==> config.mk <==
export PLATFORM = asap7
export DESIGN_NAME = mult4u_share_arb
export DESIGN_NICKNAME = d
export VERILOG_FILES = /design/src/rtl/mult4u_share_arb_pkg.sv /design/src/rtl/mult4u_booth4_sklansky.sv /design/src/rtl/mult4u_share_arb.sv
export SDC_FILE = /design/constraint.sdc
export NUM_CORES = 1
export LEC_CHECK = 0
export ABC_CLOCK_PERIOD_IN_PS = 340
export BUFFER_PORTS_ARGS = -buffer_cell BUFx2_ASAP7_75t_R
export CORE_UTILIZATION = 35
export CORNER = BC
export CTS_CLUSTER_DIAMETER = 8
export CTS_CLUSTER_SIZE = 25
export DETAILED_ROUTE_END_ITERATION = 8
export PLACE_DENSITY = 0.67
export RECOVER_POWER = 25
export SYNTH_ARGS = -nofsm -noshare
export SYNTH_HDL_FRONTEND = slang
export SYNTH_SLANG_ARGS = --single-unit
==> constraint.sdc <==
# times in ps, capacitances in fF
create_clock -name clk -period 340 [get_ports clk]
set_clock_uncertainty 15 [all_clocks]
set_input_delay 51 -clock clk [delete_from_list [all_inputs] [get_ports clk]]
set_output_delay 51 -clock clk [all_outputs]
set_load 3 [all_outputs]
==> src/rtl/mult4u_share_arb_pkg.sv <==
// Shared widths, pipeline stage records and Booth digit encoding for mult4u_share_arb.
package mult4u_share_arb_pkg;

  localparam int unsigned OP_W     = 4;
  localparam int unsigned PROD_W   = 8;
  localparam int unsigned ID_MAX_W = 3;

  typedef struct packed {
    logic                valid;
    logic [ID_MAX_W-1:0] id;
    logic [OP_W-1:0]     mcand;
    logic [OP_W-1:0]     mplier;
  } s1_stage_t;

  typedef struct packed {
    logic                valid;
    logic [ID_MAX_W-1:0] id;
    logic [PROD_W-1:0]   product;
  } s2_stage_t;

  typedef enum logic [2:0] {
    BOOTH_ZERO,
    BOOTH_P1,
    BOOTH_P2,
    BOOTH_M1,
    BOOTH_M2
  } booth_digit_e;

  // Radix-4 Booth recoding of the triplet {b(2k+1), b(2k), b(2k-1)}.
  function automatic booth_digit_e booth_encode(input logic [2:0] trip);
    booth_digit_e d;
    case (trip)
      3'b001, 3'b010: d = BOOTH_P1;
      3'b011:         d = BOOTH_P2;
      3'b100:         d = BOOTH_M2;
      3'b101, 3'b110: d = BOOTH_M1;
      default:        d = BOOTH_ZERO;
    endcase
    return d;
  endfunction

endpackage

==> src/rtl/mult4u_booth4_sklansky.sv <==
// Combinational 4x4 unsigned multiplier: radix-4 Booth partial products summed with Sklansky prefix adders.
module mult4u_booth4_sklansky
  import mult4u_share_arb_pkg::*;
(
  input  logic [OP_W-1:0]   mcand_i,
  input  logic [OP_W-1:0]   mplier_i,
  output logic [PROD_W-1:0] product_o
);

  localparam int unsigned NUM_PP = 3;
  localparam int unsigned LVLS   = $clog2(PROD_W);

  function automatic logic [PROD_W-1:0] sklansky_add(input logic [PROD_W-1:0] x,
                                                    input logic [PROD_W-1:0] y);
    logic [PROD_W-1:0] g;
    logic [PROD_W-1:0] p;
    int unsigned       j;
    g = x & y;
    p = x ^ y;
    j = 0;
    // Node j always has bit l clear, so it is never rewritten in the same level.
    for (int unsigned l = 0; l < LVLS; l++) begin
      for (int unsigned i = 0; i < PROD_W; i++) begin
        if (((i >> l) & 1) == 1) begin
          j    = ((i >> (l + 1)) << (l + 1)) + (1 << l) - 1;
          g[i] = g[i] | (p[i] & g[j]);
          p[i] = p[i] & p[j];
        end
      end
    end
    return (x ^ y) ^ {g[PROD_W-2:0], 1'b0};
  endfunction

  logic [6:0]        mplier_ext;
  logic [PROD_W-1:0] pp [NUM_PP];
  logic [PROD_W-1:0] sum01;

  assign mplier_ext = {2'b00, mplier_i, 1'b0};

  always_comb begin
    booth_digit_e      d;
    logic [PROD_W-1:0] mag;
    logic [PROD_W-1:0] val;
    d   = BOOTH_ZERO;
    mag = '0;
    val = '0;
    for (int unsigned k = 0; k < NUM_PP; k++) begin
      d   = booth_encode(mplier_ext[2*k +: 3]);
      mag = (d == BOOTH_P2 || d == BOOTH_M2) ? {3'b000, mcand_i, 1'b0}
                                             : {4'b0000, mcand_i};
      case (d)
        BOOTH_P1, BOOTH_P2: val = mag;
        BOOTH_M1, BOOTH_M2: val = ~mag + 8'd1;
        default:            val = '0;
      endcase
      pp[k] = val << (2 * k);
    end
  end

  assign sum01     = sklansky_add(pp[0], pp[1]);
  assign product_o = sklansky_add(sum01, pp[2]);

endmodule

==> src/rtl/mult4u_share_arb.sv <==
// NUM_REQ requesters share one 4x4 multiplier through a two-stage valid/ready pipeline.
// Define MULT4U_SHARE_ARB_FIXED_PRIO_EN for lowest-index-wins arbitration instead of round-robin.
module mult4u_share_arb
  import mult4u_share_arb_pkg::*;
#(
  parameter  int unsigned NUM_REQ = 4,
  localparam int unsigned ID_W    = $clog2(NUM_REQ)
) (
  input  logic                    clk,
  input  logic                    rst_n,
  input  logic [NUM_REQ-1:0]      req_valid,
  output logic [NUM_REQ-1:0]      req_ready,
  input  logic [OP_W*NUM_REQ-1:0] req_multiplicand,
  input  logic [OP_W*NUM_REQ-1:0] req_multiplier,
  output logic                    out_valid,
  input  logic                    out_ready,
  output logic [PROD_W-1:0]       out_product,
  output logic [ID_W-1:0]         out_id,
  output logic [1:0]              occupancy
);

  s1_stage_t         s1_q, s1_d;
  s2_stage_t         s2_q, s2_d;
  logic              s1_adv, s2_adv;
  logic              any_req, accept;
  logic [NUM_REQ-1:0] grant;
  logic [ID_W-1:0]   gid;
  logic [ID_W-1:0]   search_start;
  logic [PROD_W-1:0] mult_p;

  assign s2_adv = !s2_q.valid | out_ready;
  assign s1_adv = !s1_q.valid | s2_adv;
  assign accept = any_req & s1_adv & rst_n;

`ifdef MULT4U_SHARE_ARB_FIXED_PRIO_EN
  assign search_start = '0;
`else
  logic [ID_W-1:0] rr_q, rr_d;

  always_comb begin
    rr_d = rr_q;
    if (accept) begin
      rr_d = (gid == ID_W'(NUM_REQ - 1)) ? '0 : gid + 1'b1;
    end
  end

  always_ff @(posedge clk or negedge rst_n) begin
    if (!rst_n) rr_q <= '0;
    else        rr_q <= rr_d;
  end

  assign search_start = rr_q;
`endif

  always_comb begin
    int unsigned idx;
    idx     = 0;
    any_req = 1'b0;
    gid     = '0;
    grant   = '0;
    for (int unsigned k = 0; k < NUM_REQ; k++) begin
      idx = (int'(search_start) + k) % NUM_REQ;
      if (!any_req && req_valid[idx]) begin
        any_req = 1'b1;
        gid     = ID_W'(idx);
      end
    end
    for (int unsigned i = 0; i < NUM_REQ; i++) begin
      grant[i] = any_req && (gid == ID_W'(i));
    end
  end

  // Gated by rst_n so no requester sees an accept while reset is held.
  assign req_ready = grant & {NUM_REQ{s1_adv & rst_n}};

  always_comb begin
    s1_d = s1_q;
    if (s1_adv) begin
      s1_d.valid = accept;
      if (accept) begin
        s1_d.id     = ID_MAX_W'(gid);
        s1_d.mcand  = req_multiplicand[int'(gid)*OP_W +: OP_W];
        s1_d.mplier = req_multiplier[int'(gid)*OP_W +: OP_W];
      end
    end
  end

  mult4u_booth4_sklansky u_mult (
    .mcand_i   (s1_q.mcand),
    .mplier_i  (s1_q.mplier),
    .product_o (mult_p)
  );

  always_comb begin
    s2_d = s2_q;
    if (s2_adv) begin
      s2_d.valid = s1_q.valid;
      if (s1_q.valid) begin
        s2_d.id      = s1_q.id;
        s2_d.product = mult_p;
      end
    end
  end

  always_ff @(posedge clk or negedge rst_n) begin
    if (!rst_n) begin
      s1_q <= '0;
      s2_q <= '0;
    end else begin
      s1_q <= s1_d;
      s2_q <= s2_d;
    end
  end

  assign out_valid   = s2_q.valid;
  assign out_product = s2_q.product;
  assign out_id      = s2_q.id[ID_W-1:0];
  assign occupancy   = {1'b0, s1_q.valid} + {1'b0, s2_q.valid};

endmodule

**After elaboration in Yosys (flattened, before gate mapping)**

Cells that the tools add are included.
W data, S select, Z words.

- Output and inout bits: 17
- Bits in registers: 24
- Logic and storage cells: 155
- Input port bits: 39

- Multiplexer cells: 26
- Shift-type cells: 2
- Eq/ne operators: 24
- Bitwise gates (word level): 57
- Magnitude comparators: 4
- Add/sub/neg operators: 8
- Reductions and logical operators: 26

Operators by type and width:

| cell | number |
|---|---|
| $shiftx A16 B5 Y4 | 2 |
| $xor A8 B8 Y8 | 4 |
| $and A1 B1 Y1 | 27 |
| $or A1 B1 Y1 | 20 |
| $eq A3 B2 Y1 const B | 6 |
| $pmux W8 S2 | 1 |
| $reduce_or A2 Y1 | 8 |
| $eq A3 B3 Y1 const B | 5 |
| $and A7 B7 Y7 | 2 |
| $lt A2 B3 Y1 const B | 4 |
| $pmux W3 S4 | 1 |
| $pmux W6 S2 | 1 |
| $mux W2 | 5 |
| $mux W5 | 2 |
| $eq A3 B1 Y1 const B | 3 |
| $mux W1 | 9 |
| $pmux W3 S3 | 1 |
| $add A8 B1 Y8 const B | 1 |
| $bmux W1 S2 | 4 |
| $eq A2 B2 Y1 const B | 4 |
| $not A8 Y8 | 1 |
| $pmux W4 S2 | 1 |
| $logic_and A1 B1 Y1 | 7 |
| $add A6 B1 Y6 const B | 1 |
| other kinds (16) | 27 |

**Logic depth before layout (Yosys ltp)**

- Depth after elaboration: 25
- Gate-level depth with buffers: 16
- Gate-level depth less buffers: 15

**Modules after synthesis**

From an unflattened synthesis, not the netlist that was laid out.

- Cells, all modules: 265
- Area, all modules: 31.537 um^2

Modules (own cells, without submodules):

| module | area an instance (um^2) | cells an instance | sequential area each (um^2) | instances |
|---|---|---|---|---|
| mult4u_share_arb | 21.258 | 159 | 9.098 | 1 |
| mult4u_booth4_sklansky | 10.279 | 106 | 0.000 | 1 |

**Worst setup path after synthesis**

OpenSTA, ideal clock, no wires.

- Path kind: reg-to-reg
- Start point: reg s1_q[1] in the netlist's numbering
- End point: reg s2_q (netlist bit out_product[6])
- Library setup time: 14.7 ps
- Slack: -35.5 ps
- Data arrival time: 345.8 ps
- Path buffers: 1
- Clock period less this slack: 375.5 ps
- Cell stages (with the launch flop): 17
- Required time: 310.3 ps
- Cell sequence: DFFASRHQNx1 > BUFx2 > NOR2x1 > NAND2x1 > OA21x2 > OAI21x1 > FAx1 > INVx1 > FAx1 > INVx1 > FAx1 > INVx1 > FAx1 > INVx1 > FAx1 > NAND2x1 > OA21x2

- Word-level cells in the longest chain between the ends: 21
- Elaborated cells between the ends (all ways): 69
- Classes of those cells: add/sub: 2; eq/ne: 17; mux: 6; bitwise: 36; reduce/logical: 8

Ends and longest elaborated chain:

| item | line | RTL |
|---|---|---|
| start: declaration | mult4u_share_arb.sv:22 | `s1_stage_t s1_q, s1_d;` |
| start signal: assignment | mult4u_share_arb.sv:107 | `s1_q <= '0;` |
| start signal: assignment | mult4u_share_arb.sv:110 | `s1_q <= s1_d;` |
| $eq A2 B2 Y1 (tied with other cells) | mult4u_share_arb_pkg.sv:32 | `case (trip)` |
| $pmux W3 S3 / $reduce_or A2 Y1 (equally long branches) | mult4u_share_arb_pkg.sv:32 |  |
| $eq A3 B2 Y1 (tied with other cells) | mult4u_booth4_sklansky.sv:49, mult4u_booth4_sklansky.sv:51 |  |
| $logic_or A1 B1 Y1 (tied with other cells) | mult4u_booth4_sklansky.sv:49 | `mag = (d == BOOTH_P2 \|\| d == BOOTH_M2) ? {3'b000, mcand_i, 1'b0}` |
| $mux W5 / $logic_or A1 B1 Y1 (equally long branches) | mult4u_booth4_sklansky.sv:49 |  |
| $not A8 Y8 / $mux W5 (equally long branches) | mult4u_booth4_sklansky.sv:53, mult4u_booth4_sklansky.sv:49 |  |
| $add A8 B1 Y8 / $not A6 Y6 (equally long branches) | mult4u_booth4_sklansky.sv:53 | `BOOTH_M1, BOOTH_M2: val = ~mag + 8'd1;` |
| $pmux W8 S2 / $add A6 B1 Y6 (equally long branches) | mult4u_booth4_sklansky.sv:51, mult4u_booth4_sklansky.sv:53 |  |
| [... 5 more ...] | n/a |  |
| $and A1 B1 Y1 / $xor A8 B8 Y8 (equally long branches) | mult4u_booth4_sklansky.sv:26, mult4u_booth4_sklansky.sv:31 |  |
| $or A1 B1 Y1 / $xor A8 B8 Y8 (equally long branches) | mult4u_booth4_sklansky.sv:26, mult4u_booth4_sklansky.sv:19 |  |
| $xor A8 B8 Y8 (*) | mult4u_booth4_sklansky.sv:31 | `return (x ^ y) ^ {g[PROD_W-2:0], 1'b0};` |
| $xor A8 B8 Y8 (tied with other cells) | mult4u_booth4_sklansky.sv:19 | `p = x ^ y;` |
| $and A1 B1 Y1 (tied with other cells) | mult4u_booth4_sklansky.sv:26 | `g[i] = g[i] \| (p[i] & g[j]);` |
| $or A1 B1 Y1 / $and A1 B1 Y1 (equally long branches) | mult4u_booth4_sklansky.sv:26 |  |
| $or A1 B1 Y1 | mult4u_booth4_sklansky.sv:26 |  |
| $xor A8 B8 Y8 (*) | mult4u_booth4_sklansky.sv:31 |  |
| end signal: assignment | mult4u_share_arb.sv:108 | `s2_q <= '0;` |
| end signal: assignment | mult4u_share_arb.sv:111 | `s2_q <= s2_d;` |
| end: declaration | mult4u_share_arb.sv:23 | `s2_stage_t s2_q, s2_d;` |

Every way passes the cells marked *; elsewhere a longest branch is shown, timed or not.
A chain may end at the register's enable or synchronous reset.

**Worst setup path in the final report**

- Start point: reg s1_q[5] in the netlist's numbering
- End point: reg s2_q (netlist bit out_product[6])

- Word-level cells in the longest chain between the ends: 17
- Elaborated cells between the ends (all ways): 46
- Classes of those cells: add/sub: 3; mux: 6; bitwise: 37

Ends and longest elaborated chain:

| item | line | RTL |
|---|---|---|
| $mux W5 | mult4u_booth4_sklansky.sv:49 |  |
| $not A8 Y8 | mult4u_booth4_sklansky.sv:53 |  |
| $add A8 B1 Y8 | mult4u_booth4_sklansky.sv:53 |  |
| $pmux W8 S2 | mult4u_booth4_sklansky.sv:51 | `case (d)` |
| $xor A8 B8 Y8 | mult4u_booth4_sklansky.sv:19 |  |
| $and A1 B1 Y1 | mult4u_booth4_sklansky.sv:26 |  |
| $or A1 B1 Y1 | mult4u_booth4_sklansky.sv:26 |  |
| $and A1 B1 Y1 | mult4u_booth4_sklansky.sv:26 |  |
| $or A1 B1 Y1 | mult4u_booth4_sklansky.sv:26 |  |
| $and A1 B1 Y1 / $xor A8 B8 Y8 (equally long branches) | mult4u_booth4_sklansky.sv:26, mult4u_booth4_sklansky.sv:31 |  |
| $or A1 B1 Y1 / $xor A8 B8 Y8 (equally long branches) | mult4u_booth4_sklansky.sv:26, mult4u_booth4_sklansky.sv:19 |  |
| $xor A8 B8 Y8 (tied with other cells) | mult4u_booth4_sklansky.sv:31 |  |
| $xor A8 B8 Y8 (tied with other cells) | mult4u_booth4_sklansky.sv:19 |  |
| $and A1 B1 Y1 (tied with other cells) | mult4u_booth4_sklansky.sv:26 |  |
| $or A1 B1 Y1 / $and A1 B1 Y1 (equally long branches) | mult4u_booth4_sklansky.sv:26 |  |
| $or A1 B1 Y1 | mult4u_booth4_sklansky.sv:26 |  |
| $xor A8 B8 Y8 (*) | mult4u_booth4_sklansky.sv:31 |  |

Marks and branches as above.

==> flow_summary.toml <==
[outcome]
status = "complete, but fails checks"
violations_in_the_final_reports = "negative setup slack"

[routing]
post_detailed_route_count_of_antenna_violating_nets = 0
drt_iter0_drc = 72
detail_route.wl_per_cell_um = 1.54
route.detailed.drc = 0
number_of_vias_in_the_routed_layout = 2584
drt_pre_antenna_iters = 4
avgViaCountPerCell = 6.09
route.final.wire_length_um = 652

[timing]
final_layout_setup_total_negative_slack_ps = -29.6
timing.final.crit_share_pct = 108
hold_slack_ps = 4.04
slew_headroom_pct = 75.7
period_minus_slack_ps = 367
hold_viol_final = 0
setup_repair_after_global_routing_missed_its_margin = "true"
achievable_freq_mhz = 2730
report.final.slew_viol_count = 0
final-setup-viol-count = 3
tightest_slew_ps = 77.9
timing.final.ws_setup_ps = -26.7

[clock_network]
ctsResizeCount = 0
cts_root_buf = "BUFx2"
clk_pin_slew_worst_paths_ps = 30
clk_path_buf_depth = 2
ctsHtreeMaxLevel = 1
numCtsBuffers = 3
clock-sinks = 24
clock_latency_ps = 37
tritoncts_clock_tree = "built"

[place]
routabilityCongestion = 0.542
hpwl_um = 547
placedInstanceArea_um2 = 40.4
port_buffers = 55
dp_cell_count = 418
place_ws_ps = -29.8

[worst_setup_path]
worst_ep_arrival_time_ps = 378
reg2regPathDepth = 15
critical_path.startpoint_type = "flop"
crit_path_max_fanout = 6
worst_flop_to_flop_path_startpoint = "s1_q[5]"
worstSetupEndpointType = "flop"
criticalPathCategory = "reg -> reg"
cp_data_required_time_ps = 351
rrSetupSlack_ps = -27
rr_endpoint = "out_product[6]"

[synthesis]
synth.lib_cells_used.distinct = 32
combinational_family_with_the_most_area_after_synthesis = "compound AO/OA/AOI/OAI gates"
most_frequently_used_flop_master_after_synthesis = "DFFASRHQNx1"
syn_inst = 255
yosys_warnings = 1
yosys.area_share.xor_xnor_pct = 3.04
synthTopCellsByCount = "OA211x2, INVx1, DFFASRHQNx1, NAND2x1, AO21x1"
synth_adder_area_share_pct = 5.11
synth_top_cell_area_share_pct = 28.7
synth-async-reset-ratio_pct = 100
yosys.area_share.simple_pct = 21.9
synthesis.area_um2 = 31.7
cell_with_the_most_instances_after_synthesis = "OA211x2"
synthesis.area_per_instance_um2 = 0.124
yosysSeqAreaShare_pct = 28.7
synth-compound-area-share_pct = 31.0
post-synth-top-area-cell = "DFFASRHQNx1"
ys_seq_elements = 24
netlist_top_cells_area = "DFFASRHQNx1, OA211x2, NAND2x1"

[die]
chipWidth_um = 11.5
io_pins = 56
core-area_um2 = 86.8
initial_utilization_pct = 36.5
placement_rows = 34
die_ar_um2 = 132
fp.dieH_um = 11.5

[power]
power_density_mw_per_mm2 = 32600
max_rail_drop_vdd_v = 0.0120
p_leak_nw = 22.4
power_mw = 1.33

[grt]
first_global_vias = 2448
grt_usage_pct = 6.17
maximum_number_of_pins_on_one_net_before_global_route_repair = 21
global_route_wire_length_before_repair_um = 1100
globalRoute.totalOverflow = 0

[flow_run]
cap_violations = 0

[finish]
final.fill_count = 472
antenna_cells = 0
ff_latch_area_um2 = 9.10
final_cell_area_um2 = 40.9
multi_input_comb_area_um2 = 19.3
final_layout_size_suffix_gt1_share_pct = 47.5
finish.utilization_pct = 47.2
layout.nets = 402
areaGrowthSynthToFinish_pct = 29.2
stdcell_count = 424

[hold_path]
worstHoldPathCells = 2
min_to = "out_valid"
worstHoldStart = "out_ready"
min-delay-path-class = "in -> reg"
## layout make-up
type,instances,area share [%]
Multi-Input combinational cell,178,47.2
Tap cell,68,4.85
Clock buffer,4,0.962
Tie cell,24,2.57
Timing Repair Buffer,95,18.9
Inverter,31,3.31
Sequential cell,24,22.2
## cell usage in the layout (no fill, tap or decap), types with 2 or more instances in the layout
cell type	Yosys	layout
OR4x1	9	9
OA21x2	13	13
FAx1	6	6
OAI21x1	10	10
AO22x1	3	3
DFFASRHQNx1	24	24
NOR2x1	13	13
BUFx3	3	34
INVx1	31	31
MAJx2	3	3
BUFx2	14	60
OR2x2	6	6
AND2x2	3	3
AOI21x1	2	2
XOR2x2	3	3
OR3x1	7	7
TIEHIx1	1	24
XNOR2x2	3	3
NAND2x1	24	24
AND3x1	11	11
AO21x1	17	17
AO33x2	2	2
AO221x1	2	2
BUFx6f	3	4
OA211x2	35	35
## power by group
| part | total (mW) | switching [mW] | internal (mW) | leakage, nW |
|---|---|---|---|---|
| sequential | 0.216 | 0.0384 | 0.177 | 2.88 |
| combinational | 1.06 | 0.491 | 0.568 | 19.3 |
| clock | 0.0574 | 0.0321 | 0.0253 | 0.283 |
| total | 1.33 | 0.561 | 0.771 | 22.4 |
## worst max path at each step
stage	from	endpoint	slack, ps
3_3_place_gp	s1_q[5]	out_product[6]	-24
4_1_cts	s1_q[5]	out_product[6]	-26
6_report	s1_q[5]	out_product[6]	-27
3_5_place_dp	s1_q[5]	out_product[6]	-30
2_1_floorplan	s1_q[1]	out_product[6]	-19
5_1_grt	s1_q[5]	out_product[6]	-41
## repair_timing
item	in CTS	in global routing
endpoints found under the setup margin	3	3
hold endpoints to repair	9	0
setup buffers	1	0
hold buffers	1	0
pin swaps	4	9
## worst max-delay path, cell delays in order, from the launching register on
cell and delay, ps:
DFFASRHQNx1 59, NAND2x1 22, OA21x2 18, AO33x2 24, AND3x1 22, FAx1 14, INVx1 12, FAx1 14
INVx1 13, FAx1 34, INVx1 12, FAx1 16, INVx1 13, FAx1 36, NAND2x1 12, OA21x2 18
## flip-flops by register name (all words and copies together) (netlist names)
register,cells
out_id,2
out_product,8
out_valid,1
s1_q,11
rr_q,2
## logic make-up after synthesis
group | Yosys count
other cells | 1
flops | 24
simple gates | 76
fa+ha+maj | 9
xor+xnor | 6
buf+inv | 52
compound gates | 87
## routing by layer
| metal | global-route usage [%] | wire length [um] | vias up |
|---|---|---|---|
| M5 | 1.17 | 12 | 0 |
| M7 | 0 | 0 | - |
| M4 | 2.75 | 80 | 13 |
| M6 | 0 | 0 | 0 |
| M1 | - | - | 1059 |
| M2 | 14.2 | 257 | 1369 |
| M3 | 12.0 | 300 | 143 |
(Power assumes the default switching activity.)
